This run uses the IHP SG13G2 PDK with a modified .lib file. The gates' delay, capacitance and power values were changed, so the results differ from those of the original IHP SG13G2. The other PDK files (.lef, .gds, wire RC) are unchanged.

[src/rtl/fpu_ss_pkg.sv]
// fpu_ss_pkg: shared types and helpers for the FPU subsystem hazard/commit logic.
package fpu_ss_pkg;

    typedef enum logic [1:0] {
        NONE      = 2'd0,
        COMMITTED = 2'd1,
        KILLED    = 2'd2
    } commit_state_e;

    // Select encodes 0 = regfile, p+1 = write-back port p.
    function automatic int fwd_sel_width(input int num_wb);
        return (num_wb < 1) ? 1 : $clog2(num_wb + 1);
    endfunction

endpackage

[src/rtl/fpu_ss_id_table.sv]
// fpu_ss_id_table: per-offload-ID commit/kill state with a combinational head lookup.
module fpu_ss_id_table
    import fpu_ss_pkg::*;
#(
    parameter int unsigned ID_WIDTH = 4
) (
    input  logic                clk,
    input  logic                rst_n,
    input  logic                flush,
    input  logic                commit_valid,
    input  logic [ID_WIDTH-1:0] commit_id,
    input  logic                commit_kill,
    input  logic                head_valid,
    input  logic [ID_WIDTH-1:0] head_id,
    input  logic                clear,
    output logic                head_commit_ok,
    output logic                head_kill
);

    localparam int unsigned DEPTH = 2 ** ID_WIDTH;

    commit_state_e table_q [DEPTH];
    commit_state_e head_state;
    logic          same_id;

    // The commit write comes last so it wins over a same-cycle clear of the same ID.
    always_ff @(posedge clk or negedge rst_n) begin
        if (!rst_n) begin
            for (int i = 0; i < int'(DEPTH); i++) table_q[i] <= NONE;
        end else if (flush) begin
            for (int i = 0; i < int'(DEPTH); i++) table_q[i] <= NONE;
        end else begin
            if (clear) table_q[head_id] <= NONE;
            if (commit_valid) table_q[commit_id] <= commit_kill ? KILLED : COMMITTED;
        end
    end

    assign head_state     = table_q[head_id];
    assign same_id        = commit_valid && (commit_id == head_id);
    assign head_commit_ok = head_valid && (head_state == COMMITTED || (same_id && !commit_kill));
    assign head_kill      = head_valid && (head_state == KILLED || (same_id && commit_kill));

endmodule

[src/rtl/fpu_ss_hazard_unit.sv]
// fpu_ss_hazard_unit: FP destination scoreboard, multi-port write-back forwarding,
// in-flight limiting and commit-gated issue for the FPU input-buffer head.
module fpu_ss_hazard_unit
    import fpu_ss_pkg::*;
#(
    parameter int unsigned  NUM_FPR      = 32,
    parameter int unsigned  ID_WIDTH     = 4,
    parameter int unsigned  NUM_WB       = 2,
    parameter int unsigned  MAX_INFLIGHT = 4,
    parameter bit           OUT_OF_ORDER = 1'b1,
    parameter bit           FORWARDING   = 1'b1,
    localparam int unsigned AW           = $clog2(NUM_FPR),
    localparam int unsigned FW           = fwd_sel_width(NUM_WB),
    localparam int unsigned CW           = $clog2(MAX_INFLIGHT + 1)
) (
    input  logic                   clk_i,
    input  logic                   rst_ni,
    input  logic                   flush_i,
    input  logic                   commit_valid_i,
    input  logic [ID_WIDTH-1:0]    commit_id_i,
    input  logic                   commit_kill_i,
    input  logic                   head_valid_i,
    input  logic [ID_WIDTH-1:0]    head_id_i,
    input  logic [3*AW-1:0]        rs_addr_i,
    input  logic [2:0]             rs_use_i,
    input  logic [AW-1:0]          rd_addr_i,
    input  logic                   rd_is_fp_i,
    input  logic                   dispatch_i,
    input  logic                   drop_i,
    input  logic [NUM_WB-1:0]      wb_valid_i,
    input  logic [NUM_WB-1:0]      wb_we_i,
    input  logic [NUM_WB*AW-1:0]   wb_addr_i,
    output logic                   dep_rs_o,
    output logic                   dep_rd_o,
    output logic [3*FW-1:0]        fwd_sel_o,
    output logic                   head_commit_ok_o,
    output logic                   head_kill_o,
    output logic                   inflight_full_o,
    output logic                   issue_ok_o,
    output logic [CW-1:0]          inflight_cnt_o
);

    localparam int LIMIT = OUT_OF_ORDER ? int'(MAX_INFLIGHT) : 1;

    logic [NUM_FPR-1:0] sb_q;
    logic [NUM_FPR-1:0] sb_set;
    logic [NUM_FPR-1:0] sb_clr;
    logic [3*FW-1:0]    fwd;
    logic               dep_rs;
    logic [CW-1:0]      cnt_q;
    int                 pending;
    int                 cnt_raw;
    int                 cnt_next;

    fpu_ss_id_table #(
        .ID_WIDTH(ID_WIDTH)
    ) u_id_table (
        .clk           (clk_i),
        .rst_n         (rst_ni),
        .flush         (flush_i),
        .commit_valid  (commit_valid_i),
        .commit_id     (commit_id_i),
        .commit_kill   (commit_kill_i),
        .head_valid    (head_valid_i),
        .head_id       (head_id_i),
        .clear         (dispatch_i | drop_i),
        .head_commit_ok(head_commit_ok_o),
        .head_kill     (head_kill_o)
    );

    always_comb begin
        sb_clr = '0;
        for (int p = 0; p < int'(NUM_WB); p++)
            if (wb_valid_i[p] && wb_we_i[p]) sb_clr[wb_addr_i[p*AW +: AW]] = 1'b1;
        sb_set = '0;
        if (dispatch_i && rd_is_fp_i) sb_set[rd_addr_i] = 1'b1;
    end

    // Ports are scanned high to low so the lowest matching port is written last.
    always_comb begin
        fwd    = '0;
        dep_rs = 1'b0;
        for (int k = 0; k < 3; k++) begin
            for (int p = int'(NUM_WB) - 1; p >= 0; p--)
                if (FORWARDING && rs_use_i[k] && wb_valid_i[p] && wb_we_i[p] &&
                    wb_addr_i[p*AW +: AW] == rs_addr_i[k*AW +: AW])
                    fwd[k*FW +: FW] = FW'(p + 1);
            if (rs_use_i[k] && sb_q[rs_addr_i[k*AW +: AW]] && fwd[k*FW +: FW] == '0)
                dep_rs = 1'b1;
        end
    end

    always_comb begin
        pending = int'(cnt_q);
        for (int p = 0; p < int'(NUM_WB); p++) pending = pending - int'(wb_valid_i[p]);
        cnt_raw  = pending + int'(dispatch_i);
        cnt_next = (cnt_raw < 0) ? 0 : ((cnt_raw > LIMIT) ? LIMIT : cnt_raw);
    end

    always_ff @(posedge clk_i or negedge rst_ni) begin
        if (!rst_ni) begin
            sb_q  <= '0;
            cnt_q <= '0;
        end else if (flush_i) begin
            sb_q  <= '0;
            cnt_q <= '0;
        end else begin
            sb_q  <= (sb_q & ~sb_clr) | sb_set;
            cnt_q <= CW'(cnt_next);
        end
    end

    // More retires than operations in flight means the dispatch bookkeeping is broken.
    always_ff @(posedge clk_i)
        if (rst_ni && !flush_i) assert (cnt_raw >= 0);

    assign fwd_sel_o       = fwd;
    assign dep_rs_o        = head_valid_i & dep_rs;
    assign dep_rd_o        = head_valid_i & rd_is_fp_i & sb_q[rd_addr_i] & ~sb_clr[rd_addr_i];
    assign inflight_full_o = pending >= LIMIT;
    assign inflight_cnt_o  = cnt_q;
    assign issue_ok_o      = head_valid_i & head_commit_ok_o & ~dep_rs_o & ~dep_rd_o & ~inflight_full_o;

endmodule

[config.mk]
export PLATFORM = ihp-sg13g2
export DESIGN_NAME = fpu_ss_hazard_unit
export DESIGN_NICKNAME = d
export VERILOG_FILES = /design/src/rtl/fpu_ss_pkg.sv /design/src/rtl/fpu_ss_id_table.sv /design/src/rtl/fpu_ss_hazard_unit.sv
export SDC_FILE = /design/constraint.sdc
export NUM_CORES = 1
export LEC_CHECK = 0
export BUFFER_PORTS_ARGS = -buffer_cell sg13g2_buf_4
export CORE_MARGIN = 24
export CORE_UTILIZATION = 61
export CTS_CLUSTER_SIZE = 8
export DETAILED_ROUTE_END_ITERATION = 6
export LIB_FILES = /design/modified/sg13g2_stdcell_typ_1p20V_25C.lib
export PLACE_DENSITY = 0.83
export SLEW_MARGIN = 20
export SYNTH_ARGS = -nofsm -noshare
export SYNTH_HDL_FRONTEND = slang
export SYNTH_HIERARCHICAL = 1
export SYNTH_SLANG_ARGS = --single-unit
[constraint.sdc]
create_clock -name clk_i -period 1.61 [get_ports clk_i]
set_clock_uncertainty 0.05 [all_clocks]
set_input_delay 0.0805 -clock clk_i [delete_from_list [all_inputs] [get_ports clk_i]]
set_output_delay 0.0805 -clock clk_i [all_outputs]
set_load 0.02 [all_outputs]
[ihp-sg13g2_excerpts/config.mk]
# Some lines of ihp-sg13g2/config.mk
# The design's config.mk overrides what is set with ?=.
export DONT_USE_CELLS += \
sg13g2_lgcp_1 \
sg13g2_sighold \
sg13g2_slgcp_1 \
sg13g2_dfrbp_2
export IO_PLACER_V ?= Metal2
export IO_PLACER_H ?= Metal3
export MIN_ROUTING_LAYER    ?= Metal2
export MAX_ROUTING_LAYER    ?= Metal5
[ihp-sg13g2_excerpts/tech.lef]
# Some lines of ihp-sg13g2/lef/sg13g2_tech.lef
LAYER Metal1
  TYPE ROUTING ;
  DIRECTION HORIZONTAL ;
  PITCH 0.42 ;
  WIDTH 0.16 ;
END Metal1
LAYER Metal2
  TYPE ROUTING ;
  DIRECTION VERTICAL ;
  PITCH 0.48 ;
  WIDTH 0.20 ;
END Metal2
LAYER Metal3
  TYPE ROUTING ;
  DIRECTION HORIZONTAL ;
  PITCH 0.42 ;
  WIDTH 0.20 ;
END Metal3
LAYER Metal4
  TYPE ROUTING ;
  DIRECTION VERTICAL ;
  PITCH 0.48 ;
  WIDTH 0.20 ;
END Metal4
LAYER Metal5
  TYPE ROUTING ;
  DIRECTION HORIZONTAL ;
  PITCH 0.42 ;
  WIDTH 0.20 ;
END Metal5
# Some lines of ihp-sg13g2/lef/sg13g2_stdcell.lef
SITE CoreSite
  CLASS CORE ;
  SIZE 0.48 BY 3.78 ;
END CoreSite
[ihp-sg13g2_excerpts/setRC.tcl]
# Some lines of ihp-sg13g2/setRC.tcl
# Resistance in kohm and capacitance in pF, per um of wire. Final timing uses extracted values instead.
set_layer_rc -layer Metal2 -resistance 2.53519E-03 -capacitance 1.69121E-04
set_layer_rc -layer Metal3 -resistance 1.54329E-03 -capacitance 1.82832E-04
set_layer_rc -layer Metal4 -resistance 6.31424E-04 -capacitance 1.66454E-04
set_layer_rc -layer Metal5 -resistance 6.84051E-04 -capacitance 8.57431E-05
set_wire_rc -signal -resistance 2.07259E-03 -capacitance 1.73072E-04
set_wire_rc -clock -resistance 2.48603E-03 -capacitance 1.44812E-04
[ihp-sg13g2_excerpts/modified/cells.lib]
/* modified .lib (not the original values) */
/* Excerpt of the modified library that the flow read. Cells: for some kinds of gate, the type with
   the most instances after synthesis of the first run. Some cells of the worst setup path after
   synthesis of the first run are included. Some of that path's arcs have their delay table, with
   only the index points near the path's slews and loads. Where several tables fit an arc's edges,
   the slowest sets its delay; tables that set no delay on this path are left out. The other tables
   are samples, cut to their first index points. Other cells, attributes and tables are omitted. */
/* /design/modified/sg13g2_stdcell_typ_1p20V_25C.lib (modified) */
library (sg13g2_stdcell_typ_1p20V_25C) {
  delay_model : table_lookup;
  capacitive_load_unit (1,pf);
  leakage_power_unit : "1pW";
  time_unit : "1ns";
  voltage_unit : "1V";
  nom_voltage : 1.2;
  power_lut_template (POWER_7x7ds1) {
    variable_1 : input_transition_time;
    variable_2 : total_output_net_capacitance;
  }
  lu_table_template (TIMING_DELAY_7x7ds1) {
    variable_1 : input_net_transition;
    variable_2 : total_output_net_capacitance;
  }
  power_lut_template (passive_POWER_7x1ds1) {
    variable_1 : input_transition_time;
  }
  cell (sg13g2_a22oi_1) {
    area : 10.8486;
    cell_leakage_power : 106.926;
    pin (Y) {
      direction : "output";
      function : "!((A1*A2)+(B1*B2))";
      timing () {
        related_pin : "A2";
        timing_sense : negative_unate;
        timing_type : combinational;
        when : "(A1 * B1)";
        cell_rise (TIMING_DELAY_7x7ds1) {
          index_1 ("0.0186, 0.0966");
          index_2 ("0.001, 0.0234");
          values ( \
            "0.0841062, 0.263273", \
            "0.125269, 0.309553" \
          );
        }
        cell_fall (TIMING_DELAY_7x7ds1) {
          index_1 ("0.0186, 0.0966");
          index_2 ("0.001, 0.0234");
          values ( \
            "0.0662838, 0.196392", \
            "0.107642, 0.247537" \
          );
        }
      }
      internal_power () {
        related_pin : "B2";
        rise_power (POWER_7x7ds1) {
          index_1 ("0.0186, 0.0966");
          index_2 ("0.001, 0.0234, 0.039");
          values ( \
            "0.00200005, 0.00218891, 0.00217979", \
            "0.00179538, 0.00201414, 0.00206084" \
          );
        }
      }
    }
    pin (A1) {
      direction : "input";
      capacitance : 0.00332086;
    }
    pin (A2) {
      direction : "input";
      capacitance : 0.00331239;
    }
    pin (B1) {
      direction : "input";
      capacitance : 0.00325052;
    }
    pin (B2) {
      direction : "input";
      capacitance : 0.00322647;
    }
  }
  cell (sg13g2_and2_1) {
    area : 9.072;
    cell_leakage_power : 101.831;
    pin (X) {
      direction : "output";
      function : "(A*B)";
    }
    pin (A) {
      direction : "input";
      capacitance : 0.00231373;
    }
    pin (B) {
      direction : "input";
      capacitance : 0.00230787;
    }
  }
  cell (sg13g2_and3_1) {
    area : 12.7008;
    pin (X) {
      direction : "output";
      function : "(A*B*C)";
      timing () {
        related_pin : "C";
        timing_sense : positive_unate;
        timing_type : combinational;
        cell_rise (TIMING_DELAY_7x7ds1) {
          index_1 ("0.0186, 0.0966, 0.174");
          index_2 ("0.001, 0.0234");
          values ( \
            "0.147241, 0.255003", \
            "0.18876, 0.297456", \
            "0.218474, 0.329255" \
          );
        }
      }
    }
    pin (A) {
      direction : "input";
      capacitance : 0.00230751;
    }
    pin (B) {
      direction : "input";
      capacitance : 0.00228811;
    }
    pin (C) {
      direction : "input";
      capacitance : 0.00229546;
    }
  }
  cell (sg13g2_buf_2) {
    area : 9.072;
    cell_leakage_power : 139.79;
    pin (X) {
      direction : "output";
      function : "A";
      timing () {
        related_pin : "A";
        timing_sense : positive_unate;
        timing_type : combinational;
        cell_rise (TIMING_DELAY_7x7ds1) {
          index_1 ("0.0186, 0.0966");
          index_2 ("0.001, 0.0468");
          values ( \
            "0.0627965, 0.141346", \
            "0.104729, 0.18449" \
          );
        }
      }
    }
    pin (A) {
      direction : "input";
      capacitance : 0.00251449;
    }
  }
  cell (sg13g2_dfrbpq_1) {
    area : 48.9888;
    cell_leakage_power : 239.943;
    pin (Q) {
      direction : "output";
      function : "IQ";
      timing () {
        related_pin : "CLK";
        timing_sense : non_unate;
        timing_type : rising_edge;
        cell_fall (TIMING_DELAY_7x7ds1) {
          index_1 ("0.0186, 0.0966");
          index_2 ("0.001, 0.0234");
          values ( \
            "0.225256, 0.305312", \
            "0.280165, 0.360405" \
          );
        }
      }
    }
    pin (CLK) {
      direction : "input";
      capacitance : 0.00243732;
      internal_power () {
        rise_power (passive_POWER_7x1ds1) {
          index_1 ("0.0186, 0.0966");
          values ( \
            "0.00773276, 0.00746235" \
          );
        }
      }
    }
    pin (D) {
      direction : "input";
      capacitance : 0.00124927;
    }
    pin (RESET_B) {
      direction : "input";
      capacitance : 0.00447626;
    }
    ff (IQ,IQN) {
      clear : "RESET_B'";
      clocked_on : "CLK";
      next_state : "D";
    }
  }
  cell (sg13g2_inv_1) {
    area : 5.4432;
    cell_leakage_power : 28.9815;
    pin (Y) {
      direction : "output";
      function : "!(A)";
      timing () {
        related_pin : "A";
        timing_sense : negative_unate;
        timing_type : combinational;
        cell_rise (TIMING_DELAY_7x7ds1) {
          index_1 ("0.0186, 0.0966, 0.174");
          index_2 ("0.001, 0.0234");
          values ( \
            "0.0275567, 0.113762", \
            "0.0533768, 0.170688", \
            "0.0662755, 0.21578" \
          );
        }
      }
    }
    pin (A) {
      direction : "input";
      capacitance : 0.00344094;
    }
  }
  cell (sg13g2_mux4_1) {
    area : 38.1024;
    cell_leakage_power : 288.285;
    pin (X) {
      direction : "output";
      function : "(A0*(!S0*!S1))+(A1*(S0*!S1))+(A2*(!S0*S1))+(A3*(S0*S1))";
      timing () {
        related_pin : "A3";
        timing_sense : positive_unate;
        timing_type : combinational;
        cell_fall (TIMING_DELAY_7x7ds1) {
          index_1 ("0.0186, 0.0966");
          index_2 ("0.001, 0.0234");
          values ( \
            "0.185378, 0.272798", \
            "0.218406, 0.305675" \
          );
        }
      }
      internal_power () {
        related_pin : "S1";
        rise_power (POWER_7x7ds1) {
          index_1 ("0.0186, 0.0966, 0.174");
          index_2 ("0.001, 0.0234");
          values ( \
            "0.00438752, 0.00456405", \
            "0.00456062, 0.00477444", \
            "0.00472107, 0.00488279" \
          );
        }
      }
    }
    pin (A0) {
      direction : "input";
      capacitance : 0.00228157;
    }
    pin (A1) {
      direction : "input";
      capacitance : 0.00226299;
    }
    pin (A2) {
      direction : "input";
      capacitance : 0.00228046;
    }
    pin (A3) {
      direction : "input";
      capacitance : 0.0023311;
    }
    pin (S0) {
      direction : "input";
      capacitance : 0.006764;
    }
    pin (S1) {
      direction : "input";
      capacitance : 0.0041148;
    }
  }
  cell (sg13g2_nand2_1) {
    area : 7.2576;
    cell_leakage_power : 75.5584;
    pin (Y) {
      direction : "output";
      function : "!(A*B)";
    }
    pin (A) {
      direction : "input";
      capacitance : 0.00279935;
    }
    pin (B) {
      direction : "input";
      capacitance : 0.00288878;
    }
  }
  cell (sg13g2_nand4_1) {
    area : 10.8864;
    pin (Y) {
      direction : "output";
      function : "!(A*B*C*D)";
      timing () {
        related_pin : "D";
        timing_sense : negative_unate;
        timing_type : combinational;
        cell_fall (TIMING_DELAY_7x7ds1) {
          index_1 ("0.0186, 0.0966, 0.174");
          index_2 ("0.001, 0.0234");
          values ( \
            "0.0895928, 0.281761", \
            "0.117498, 0.313184", \
            "0.13662, 0.338511" \
          );
        }
      }
    }
    pin (A) {
      direction : "input";
      capacitance : 0.0027849;
    }
    pin (B) {
      direction : "input";
      capacitance : 0.00292003;
    }
    pin (C) {
      direction : "input";
      capacitance : 0.0029382;
    }
    pin (D) {
      direction : "input";
      capacitance : 0.00290936;
    }
  }
  cell (sg13g2_nor2_1) {
    area : 7.2576;
    cell_leakage_power : 80.4358;
    pin (Y) {
      direction : "output";
      function : "!(A+B)";
      timing () {
        related_pin : "B";
        timing_sense : negative_unate;
        timing_type : combinational;
        cell_rise (TIMING_DELAY_7x7ds1) {
          index_1 ("0.0186, 0.0966");
          index_2 ("0.001, 0.0234, 0.039");
          values ( \
            "0.0414691, 0.196424, 0.301833", \
            "0.0682324, 0.23773, 0.343256" \
          );
        }
      }
    }
    pin (A) {
      direction : "input";
      capacitance : 0.00279743;
    }
    pin (B) {
      direction : "input";
      capacitance : 0.00268554;
    }
  }
  cell (sg13g2_o21ai_1) {
    area : 9.072;
    cell_leakage_power : 64.5864;
    pin (Y) {
      direction : "output";
      function : "!((A1+A2)*B1)";
      timing () {
        related_pin : "A1";
        timing_sense : negative_unate;
        timing_type : combinational;
        cell_rise (TIMING_DELAY_7x7ds1) {
          index_1 ("0.0186, 0.0966, 0.174");
          index_2 ("0.001, 0.0234, 0.039");
          values ( \
            "0.0895676, 0.29966, 0.443519", \
            "0.127767, 0.343083, 0.48732", \
            "0.152605, 0.380245, 0.525011" \
          );
        }
      }
    }
    pin (A1) {
      direction : "input";
      capacitance : 0.00286582;
    }
    pin (A2) {
      direction : "input";
      capacitance : 0.00283951;
    }
    pin (B1) {
      direction : "input";
      capacitance : 0.00272819;
    }
  }
  cell (sg13g2_or2_1) {
    area : 9.072;
    cell_leakage_power : 104.554;
    pin (X) {
      direction : "output";
      function : "(A+B)";
      timing () {
        related_pin : "A";
        timing_sense : positive_unate;
        timing_type : combinational;
        cell_rise (TIMING_DELAY_7x7ds1) {
          index_1 ("0.0186, 0.0966, 0.174");
          index_2 ("0.001, 0.0234");
          values ( \
            "0.0873684, 0.189629", \
            "0.144972, 0.248043", \
            "0.18212, 0.286539" \
          );
        }
      }
    }
    pin (A) {
      direction : "input";
      capacitance : 0.00293781;
    }
    pin (B) {
      direction : "input";
      capacitance : 0.00273357;
    }
  }
  cell (sg13g2_xnor2_1) {
    area : 14.5152;
    cell_leakage_power : 124.651;
    pin (Y) {
      direction : "output";
      function : "!(A^B)";
      timing () {
        related_pin : "A";
        timing_sense : non_unate;
        timing_type : combinational;
        cell_rise (TIMING_DELAY_7x7ds1) {
          index_1 ("0.0186, 0.0966, 0.174");
          index_2 ("0.001, 0.0234, 0.039");
          values ( \
            "0.0641874, 0.21997, 0.326089", \
            "0.0966866, 0.257928, 0.364477", \
            "0.116876, 0.290713, 0.398183" \
          );
        }
      }
    }
    pin (A) {
      direction : "input";
      capacitance : 0.00635262;
    }
    pin (B) {
      direction : "input";
      capacitance : 0.00574979;
    }
  }
}
Results with the modified .lib:
## Cells and area after synthesis of the first run, for the excerpt's cell types

Instances and area:

| cell | count | total area (um^2) |
|---|---|---|
| nor2_1 | 106 | 769.3 |
| a22oi_1 | 100 | 1084.9 |
| dfrbpq_1 | 67 | 3282.2 |
| mux4_1 | 39 | 1486.0 |
| buf_2 | 23 | 208.7 |
| xnor2_1 | 19 | 275.8 |
| nand2_1 | 17 | 123.4 |
| and2_1 | 16 | 145.2 |
| inv_1 | 13 | 70.8 |
| o21ai_1 | 9 | 81.6 |
| and3_1 | 8 | 101.6 |
| nand4_1 | 8 | 87.1 |
| or2_1 | 4 | 36.3 |
| types not in the excerpt (24) | 240 | 3093.6 |
| all cells | 669 | 10846.3 |

## Worst setup path after synthesis of the first run, arc by arc

No wires, ideal clock.

- Path kind: register to output
- Clock arrival at the launching flip-flop: 0.0000 ns

Arcs:

| cell | timing arc | edge in and out | input transition (ns) | fanout | load capacitance (pF) | arc delay (ns) | output arrival (ns) |
|---|---|---|---|---|---|---|---|
| dfrbpq_1 | CLK to Q | rise to fall | 0.0000 | 2 | 0.0055 | 0.2281 | 0.2281 |
| mux4_1 | A3 to X | fall to fall | 0.0398 | 1 | 0.0033 | 0.2032 | 0.4312 |
| a22oi_1 | A2 to Y | fall to rise | 0.0425 | 1 | 0.0023 | 0.1076 | 0.5388 |
| and3_1 | C to X | rise to rise | 0.0870 | 2 | 0.0062 | 0.2087 | 0.7475 |
| a22oi_1 | A2 to Y | rise to fall | 0.0638 | 1 | 0.0026 | 0.1000 | 0.8475 |
| nor2_1 | B to Y | fall to rise | 0.0964 | 2 | 0.0224 | 0.2297 | 1.0772 |
| and2_1 | B to X | rise to rise | 0.2361 | 1 | 0.0030 | 0.2024 | 1.2796 |
| nand4_1 | D to Y | rise to fall | 0.0461 | 1 | 0.0030 | 0.1167 | 1.3963 |
| a21oi_1 | B1 to Y | fall to rise | 0.0877 | 1 | 0.0200 | 0.2572 | 1.6536 |

- Arrival: 1.6536 ns
- Data required time: 1.4795 ns
- Setup slack: -0.1740 ns

Results with the modified .lib:
==> results of run 1 <==
final timing paths:
path,start,end,slack (ns),depth (start not counted)
worst max register to register,inflight_cnt_o[0],inflight_cnt_o[0],0.06,8
worst max-delay path,sb_q[11],issue_ok_o,-0.70,10
worst min register to register,u_id_table/table_q[14],u_id_table/table_q[14],0.41,2
min in group asynchronous,rst_ni,u_id_table/table_q[14],0.34,2
max in group asynchronous,rst_ni,sb_q[29],0.58,4
worst min-delay path,commit_id_i[0],u_id_table/table_q[31],0.09,4
critical path: stages (launching register included):
cell and delay, ns:
dfrbpq_2 0.29, buf_2 0.11, buf_1 0.08, mux4_1 0.20, o21ai_1 0.19, nor3_2 0.11
a22oi_1 0.15, buf_2 0.16, nand4_1 0.21, a21oi_2 0.16, buf_8 0.13
logic make-up (layout without fill, tap and decap cells):
group | Yosys count | after routing
DFF | 67 | 67
buffers and inverters | 93 | 418
AOI/OAI and AO/OA | 153 | 153
xor gates and xnor gates | 38 | 38
muxes | 55 | 55
and+or+nand+nor | 263 | 263
repair_timing:
| item | 4_1_cts | 5_1_grt |
|---|---|---|
| resized for setup | 36 | 27 |
| hold endpoints to repair | 7 | 0 |
| pin swaps | 15 | 17 |
| hold buffers | 3 | 0 |
| cloned | 0 | 0 |
| setup endpoints to repair | 6 | 8 |
| setup buffers | 6 | 8 |
report_power, final:
| part | internal [mW] | total [mW] | switching, mW |
|---|---|---|---|
| logic | 0.300 | 0.704 | 0.404 |
| registers | 1.60 | 1.61 | 0.0148 |
| clock network | 0.716 | 1.24 | 0.525 |
layout make-up:
class	count	area [µm²]	share of cell area
multi-input combinational	509	6570	0.465
timing repair buffer	369	3610	0.255
sequential	67	3340	0.236
inverter	19	116	0.00821
clock buffer	30	510	0.0360
cells in the final DEF (no fill, tap or decap), types with 8 or more instances in the layout:
| cell | count |
|---|---|
| dfrbpq_2 | 30 |
| dfrbpq_1 | 37 |
| inv_1 | 12 |
| and3_1 | 8 |
| o21ai_1 | 9 |
| nand3_1 | 12 |
| nor2_1 | 103 |
| buf_8 | 36 |
| nor3_2 | 19 |
| nor2_2 | 9 |
| and2_1 | 16 |
| and4_1 | 8 |
| a21oi_1 | 11 |
| nand2_1 | 16 |
| buf_2 | 41 |
| xnor2_1 | 19 |
| mux4_1 | 39 |
| nor3_1 | 15 |
| xor2_1 | 19 |
| a221oi_1 | 25 |
| buf_4 | 69 |
| nand4_1 | 8 |
| nand2b_1 | 16 |
| a22oi_1 | 100 |
| mux2_1 | 16 |
| buf_1 | 249 |
state kept, by name (all words and copies together), names as in the netlist:
signal              count
sb_q                   32
u_id_table/table_q     32
inflight_cnt_o          3
stage by stage:
stage                     power (mW)  worst slack (ns)
final                           3.56            -0.703
after global routing            3.68            -0.922
after CTS                       3.50            -0.697
after detailed placement        2.26            -0.414
after global placement          2.23            -0.350
after floorplan                 2.02           -0.0148
layer usage:
metal | global-route usage | routed length (µm) | vias up
Metal5 | 0 | 438 | -
Metal4 | 0.0316 | 5860 | 85
Metal3 | 0.184 | 13000 | 834
Metal2 | 0.339 | 14700 | 3472
Metal1 | - | - | 3236
==> impl_metrics.toml, run 1 <==
[logic_synthesis]
ys_types = 37
synth_mux_area_frac = 0.164
synth_area_per_cell_um2 = 16.2
synth_top_area_cell = "dfrbpq_1"
seq_area_frac_synth = 0.303
synth-xor-area-share = 0.0509
synth_nets = 723
postSynthCellCount = 669
synth_top_area_frac = 0.303
synth_comb_area_leader = "simple AND/OR/NAND/NOR gates"
yosysMostFrequentCell = "nor2_1"
synth_seq_cells = 67
synthTopCellsByCount = "nor2_1 (106), a22oi_1 (100), dfrbpq_1 (67), mux4_1 (39), a221oi_1 (25)"
synth_compound_gate_area_share = 0.158
synthFlopType = "dfrbpq_1"
yosys-top-cells-area = "dfrbpq_1 (30%), mux4_1 (14%), a22oi_1 (10%)"
yosys_warnings = 4
yosys.area_share.simple = 0.223
syn_area_um2 = 10900

[floorplan]
pin_count = 69
core_area_um2 = 17100
rows = 34
die_area_um2 = 32900
die_w_um = 181
initial_core_util = 0.635
taps = 0
die_h_um = 181

[setup_path]
worst_setup_path_end_kind = "output port"
crit_path_start_kind = "flip-flop"
arrival_ns = 2.18
criticalPathCategory = "flip-flop to output port"
required_ns = 1.48
critPathMaxFanout = 2

[job]
cap_violations = 0

[power_and_ir_drop]
vdd_drop_max_mv = 5.01
p_per_area_nw_per_um2 = 251
p_leak_nw = 239

[routing]
drt-initial-drc-count = 851
antenna_left = 0
drc = 0
vias = 7627
avgViaCountPerCell = 7.67
totalWireLength_um = 34000
wl_per_cell_um = 34.2
drt_pass1_iterations = 7

[finish]
layout-drive-gt1-share = 0.227
fin_area_um2 = 14200
utilization = 0.828
n_fill_cell = 534
diodes = 0
syn2layout_area_growth_pct = 30.4
nNetsFinal = 1037
final_cells = 994

[clock_network]
clk_pin_slew_ns = 0.05
root_buffer = "buf_4"
cts_buffers = 17
htreeDepth = 4
tritoncts = "done"
clock_sinks = 67
clk_path_buf_depth = 2
clock_latency_ns = 0.38

[place]
gp_congestion = 0.587
dp_hpwl_um = 24900
dpl-instance-area_um2 = 13200
place_inst = 952
placement.io_buffers = 68

[run_status]
violations = "max-fanout violations, negative setup slack"
status = "complete, but fails checks"

[global_routing]
overflow = 0
grt_pass1_vias = 7068
grt_max_degree = 17
grt_pass1_wl_um = 50300
track_usage = 0.133
antenna_found_initial = 0

[timing]
setup_tns_ns = -2.39
maxSlewViolCount = 0
maxSlewHeadroom = 0.834
finalCritPeriodShare = 1.44
fin_crit_ns = 2.31
rsz0062_at_grt = "yes"
worstMarginPinSlew_ns = 0.415
hold_violations = 0
fmax_mhz = 432
setup_viol = 5
hold_ws_ns = 0.0874
drv_fanout = 1
fin_ws_ns = -0.703

[worst_hold_path]
hold_path.class = "input pin to flip-flop"
(Power assumes the default switching activity.)
==> run 2, diff against run 1 <==
--- a/config.mk
+++ b/config.mk
@@ -12,6 +12,7 @@
 export DETAILED_ROUTE_END_ITERATION = 6
 export LIB_FILES = /design/modified/sg13g2_stdcell_typ_1p20V_25C.lib
 export PLACE_DENSITY = 0.83
+export RECOVER_POWER = 100
 export SLEW_MARGIN = 20
 export SYNTH_ARGS = -nofsm -noshare
 export SYNTH_HDL_FRONTEND = slang
Results with the modified .lib:
==> impl_metrics.toml, run 2 (synthesized netlist as in run 1, its figures left out) <==
[run_status]
status = "complete, but fails checks"
violations = "max-fanout violations, negative setup slack"

[finish]
nNetsFinal = 1037
syn2layout_area_growth_pct = 29.0
final_common_cell = "buf_1"
diodes = 0
layout-drive-gt1-share = 0.204
final_cells = 994
fin_area_um2 = 14000
final_cell_mix = "buf_1 (264), nor2_1 (103), a22oi_1 (100), buf_4 (58), mux4_1 (39)"

[global_routing]
antenna_found_initial = 0
overflow = 0
grt_pass1_wl_um = 50300
grt_max_degree = 17
grt_pass1_vias = 7068
track_usage = 0.133

[timing]
fin_ws_ns = -0.707
worstMarginPinSlew_ns = 0.773
fin_crit_ns = 2.32
rsz0062_at_grt = "yes"
drv_fanout = 1
setup_viol = 22
fmax_mhz = 432
finalCritPeriodShare = 1.44
maxSlewViolCount = 0
maxSlewHeadroom = 0.692
hold_violations = 0
setup_tns_ns = -3.86

[setup_path]
crit_path_start_kind = "flip-flop"
worst-path-buf-inv = 4
criticalPathCategory = "flip-flop to output port"
cp_cell_sequence = "buf_2, buf_1, mux4_1, o21ai_1, nor3_2, a22oi_1, buf_2, nand4_1, a21oi_2, buf_8"
cp_top_family = "compound AO/OA/AOI/OAI gates"
crit_slowest_cell = "dfrbpq_2"
required_ns = 1.48
arrival_ns = 2.19
reg2regPathDepth = 8
crit-reg2reg-launch = "inflight_cnt_o[0]"
r2r_end = "inflight_cnt_o[0]"
cpMostUsedCell = "buf_2"
critPathMaxFanout = 3
critPathMaxStageDelay_ns = 0.30
worst_setup_path_end_kind = "output port"
reg2reg_slack_ns = -0.03

[power_and_ir_drop]
combPwrFrac = 0.196
power_switching_share = 0.266
vdd_drop_max_mv = 10.4
p_int_mw = 2.60
power_frac_seq = 0.454
switchingPower_uw = 945
p_per_area_nw_per_um2 = 254
clkPwrFrac = 0.351
p_leak_nw = 242

[worst_hold_path]
hold_path_depth = 4
min_to = "u_id_table/table_q[31]"
holdCritStartpoint = "commit_id_i[0]"
hold_path.class = "input pin to flip-flop"

[routing]
vias = 7671
drt_pass1_iterations = 5
wl_per_cell_um = 34.2
avgViaCountPerCell = 7.72
metal4_wirelength_um = 5870
dr_wl_metal3_um = 13000
wl_metal2_um = 14800
drt-initial-drc-count = 924
antenna_left = 0
totalWireLength_um = 34000
drc = 0

[place]
dpl-instance-area_um2 = 13200
gp_congestion = 0.587
placement.io_buffers = 68
place_inst = 952
dp_hpwl_um = 24900

[floorplan]
die_h_um = 181
taps = 0
initial_core_util = 0.635
core_area_um2 = 17100
pin_count = 69
rows = 34
die_w_um = 181
die_area_um2 = 32900

[job]
cap_violations = 0

[clock_network]
root_buffer = "buf_4"
clk_path_buf_depth = 2
clk_pin_slew_ns = 0.04
tritoncts = "done"
cts_buffers = 17
clock_latency_ns = 0.39
clock_sinks = 67
htreeDepth = 4
-- run 2: cell types whose count changed in the layout (fill, tap and decap cells not counted) --
cell	delta
buf_1	+15
dfrbpq_2	-1
buf_4	-11
nor3_2	-6
nor3_1	+6
inv_1	+1
dfrbpq_1	+1
buf_2	-3
buf_8	-1
inv_2	-1
-- run 2: layout make-up --
cell class | count | area (µm²)
multi-input cells | 509 | 6530
repair buffers | 369 | 3510
flip-flops and latches | 67 | 3330
fillers | 557 | 3090
clock buffers | 30 | 510
inverters | 19 | 114
-- run 2: through the flow --
| stage | power [mW] | util | hold slack [ns] | worst slack (ns) |
|---|---|---|---|---|
| after detailed placement | 2.26 | 0.775 | 0.240 | -0.414 |
| after floorplan | 2.02 | - | 0.172 | -0.0148 |
| after global placement | 2.23 | 0.775 | 0.242 | -0.350 |
| after CTS | 3.50 | 0.818 | 0.0591 | -0.697 |
| final | 3.55 | 0.819 | 0.0813 | -0.707 |
| after global routing | 3.67 | 0.819 | 0.0605 | -0.922 |
-- run 2: how the worst max path moves through the flow --
stage / start / slack (ns) / depth (start not counted) / to
CTS: u_id_table/table_q[25] / -0.70 / 9 / issue_ok_o
detailed placement: wb_addr_i[4] / -0.41 / 9 / issue_ok_o
global placement: wb_addr_i[3] / -0.35 / 9 / issue_ok_o
finish: sb_q[10] / -0.71 / 10 / issue_ok_o
global route: u_id_table/table_q[25] / -0.92 / 9 / issue_ok_o
floorplan: wb_valid_i[1] / -0.01 / 10 / dep_rd_o
-- run 2: power groups by stage --
stage	registers, mW	clock network, mW	logic (mW)
2_1_floorplan	1.62	0	0.397
3_3_place_gp	1.62	0	0.601
3_5_place_dp	1.63	0	0.631
4_1_cts	1.61	1.23	0.652
5_1_grt	1.61	1.33	0.737
6_report	1.61	1.25	0.695
-- run 2: tightest hold or removal path, cell delays in order --
cell and delay [ns]:
buf_4 0.10, nor4_1 0.10, a22oi_1 0.14, nor2_1 0.05
-- run 2: metal layers --
metal / part of all wire / vias to the layer above / global-route usage
Metal3: 0.38 / 873 / 0.184
Metal1: - / 3237 / -
Metal5: 0.010 / - / 0
Metal4: 0.17 / 69 / 0.0316
Metal2: 0.43 / 3492 / 0.339
-- run 2: what timing repair did --
| item | in CTS | in global routing |
|---|---|---|
| hold buffers | 3 | 0 |
| resized for setup | 36 | 27 |
| setup endpoints to repair | 6 | 8 |
| pin swaps | 15 | 17 |
| setup buffers | 6 | 8 |
| hold endpoints to repair | 7 | 0 |
==> run 3, diff against run 2 <==
--- a/config.mk
+++ b/config.mk
@@ -6,7 +6,8 @@
 export NUM_CORES = 1
 export LEC_CHECK = 0
 export BUFFER_PORTS_ARGS = -buffer_cell sg13g2_buf_4
-export CORE_MARGIN = 24
+export CAP_MARGIN = 20
+export CORE_MARGIN = 35
 export CORE_UTILIZATION = 61
 export CTS_CLUSTER_SIZE = 8
 export DETAILED_ROUTE_END_ITERATION = 6
Results with the modified .lib:
==> impl_metrics.toml, run 3 (synthesized netlist as in run 1, its figures left out) <==
[timing]
worstMarginPinSlew_ns = 0.741
hold_ws_ns = 0.0851
rsz0062_at_grt = "yes"
fmax_mhz = 426
hold_violations = 0
setup_tns_ns = -2.74
fin_ws_ns = -0.739
drv_fanout = 1
maxSlewHeadroom = 0.704
finalCritPeriodShare = 1.46
maxSlewViolCount = 0
setup_viol = 13
fin_crit_ns = 2.35

[place]
place_inst = 930
dpl-instance-area_um2 = 13100
dp_hpwl_um = 25200
place_ws_ns = -0.368
gp_congestion = 0.575
placement.io_buffers = 68

[global_routing]
track_usage = 0.101
grt_pass1_vias = 6796
grt_max_degree = 17
overflow = 0
antenna_found_initial = 0
grt_pass1_wl_um = 48800

[finish]
nNetsFinal = 1017
fin_area_um2 = 13800
final_cell_mix = "buf_1 (246), nor2_1 (103), a22oi_1 (100), buf_4 (59), dfrbpq_1 (41)"
final_common_cell = "buf_1"
area.sequential_um2 = 3330
diodes = 0
multi_input_area_um2 = 6500
utilization = 0.807
final_cells = 974
n_fill_cell = 613
layout-drive-gt1-share = 0.197
syn2layout_area_growth_pct = 27.1

[setup_path]
critPathMaxFanout = 4
crit_slowest_cell = "dfrbpq_1"
arrival_ns = 2.22
crit_path_start_kind = "flip-flop"
required_ns = 1.48
criticalPathCategory = "flip-flop to output port"
critPathMaxStageDelay_ns = 0.36
cpMostUsedCell = "o21ai_1"
worst_setup_path_end_kind = "output port"
cp_cell_sequence = "buf_1, mux4_1, o21ai_1, o21ai_1, a22oi_1, buf_2, nand4_1, a21oi_2, buf_8"

[routing]
drt_pass1_iterations = 5
avgViaCountPerCell = 7.64
antenna_left = 0
drc = 0
totalWireLength_um = 33300
drt-initial-drc-count = 911
vias = 7439
wl_per_cell_um = 34.2

[clock_network]
clock_latency_ns = 0.38
root_buffer = "buf_4"
htreeDepth = 4
clk_pin_slew_ns = 0.04
clk_path_buf_depth = 2
tritoncts = "done"
cts_buffers = 17
clock_sinks = 67

[power_and_ir_drop]
vdd_drop_max_mv = 6.47
p_per_area_nw_per_um2 = 252
power.total_mw = 3.48
p_leak_nw = 240

[worst_hold_path]
hold_path.class = "input pin to flip-flop"

[floorplan]
die_h_um = 203
die_w_um = 203
initial_core_util = 0.635
rows = 34
die_area_um2 = 41400
taps = 0
core_area_um2 = 17100
pin_count = 69

[job]
cap_violations = 0

[run_status]
violations = "max-fanout violations, negative setup slack"
status = "complete, but fails checks"
-- run 3: cell count changes in the layout (fill, tap and decap cells not counted), sizes merged --
cell and change:
buf -20
-- run 3: report_power, final --
part	switching, mW	internal [mW]
Combinational	0.386	0.278
Sequential	0.0129	1.60
Clock	0.493	0.714
Total	0.892	2.59
-- run 3: critical path, delay by kind of cell (launching register included) --
family / cells / cell delay, ns
AOI/OAI and AO/OA: 4 / 0.68
and+or+nand+nor: 1 / 0.17
buffers and inverters: 3 / 0.43
muxes: 1 / 0.21
DFF: 1 / 0.36
-- run 3: path summary, 6_finish.rpt --
kind	startpoint	to	slack, ns	cells past startpoint
setup / recovery	sb_q[3]	issue_ok_o	-0.74	9
hold / removal	commit_id_i[2]	u_id_table/table_q[30]	0.09	4
setup reg to reg	inflight_cnt_o[0]	inflight_cnt_o[0]	0.04	8
hold reg to reg	u_id_table/table_q[8]	u_id_table/table_q[8]	0.41	2
max in group asynchronous	rst_ni	sb_q[21]	0.45	4
min in group asynchronous	rst_ni	sb_q[27]	0.44	2
-- run 3: routing by layer --
layer   routed length (µm)  global-route usage
Metal3               13100               0.144
Metal5                 265                   0
Metal2               14500               0.252
Metal4                5490              0.0204
-- run 3: repair_timing --
| item | in CTS | in global routing |
|---|---|---|
| resized for setup | 33 | 19 |
| setup buffers | 4 | 9 |
| endpoints found under the hold margin | 8 | 0 |
| pin swaps | 15 | 11 |
| hold buffers | 3 | 0 |
| setup endpoints to repair | 6 | 6 |
-- run 3: layout make-up --
class	count	share of cell area
Inverter	19	0.00816
Clock buffer	30	0.0370
Sequential cell	67	0.241
Timing Repair Buffer	349	0.242
Multi-Input combinational cell	509	0.471
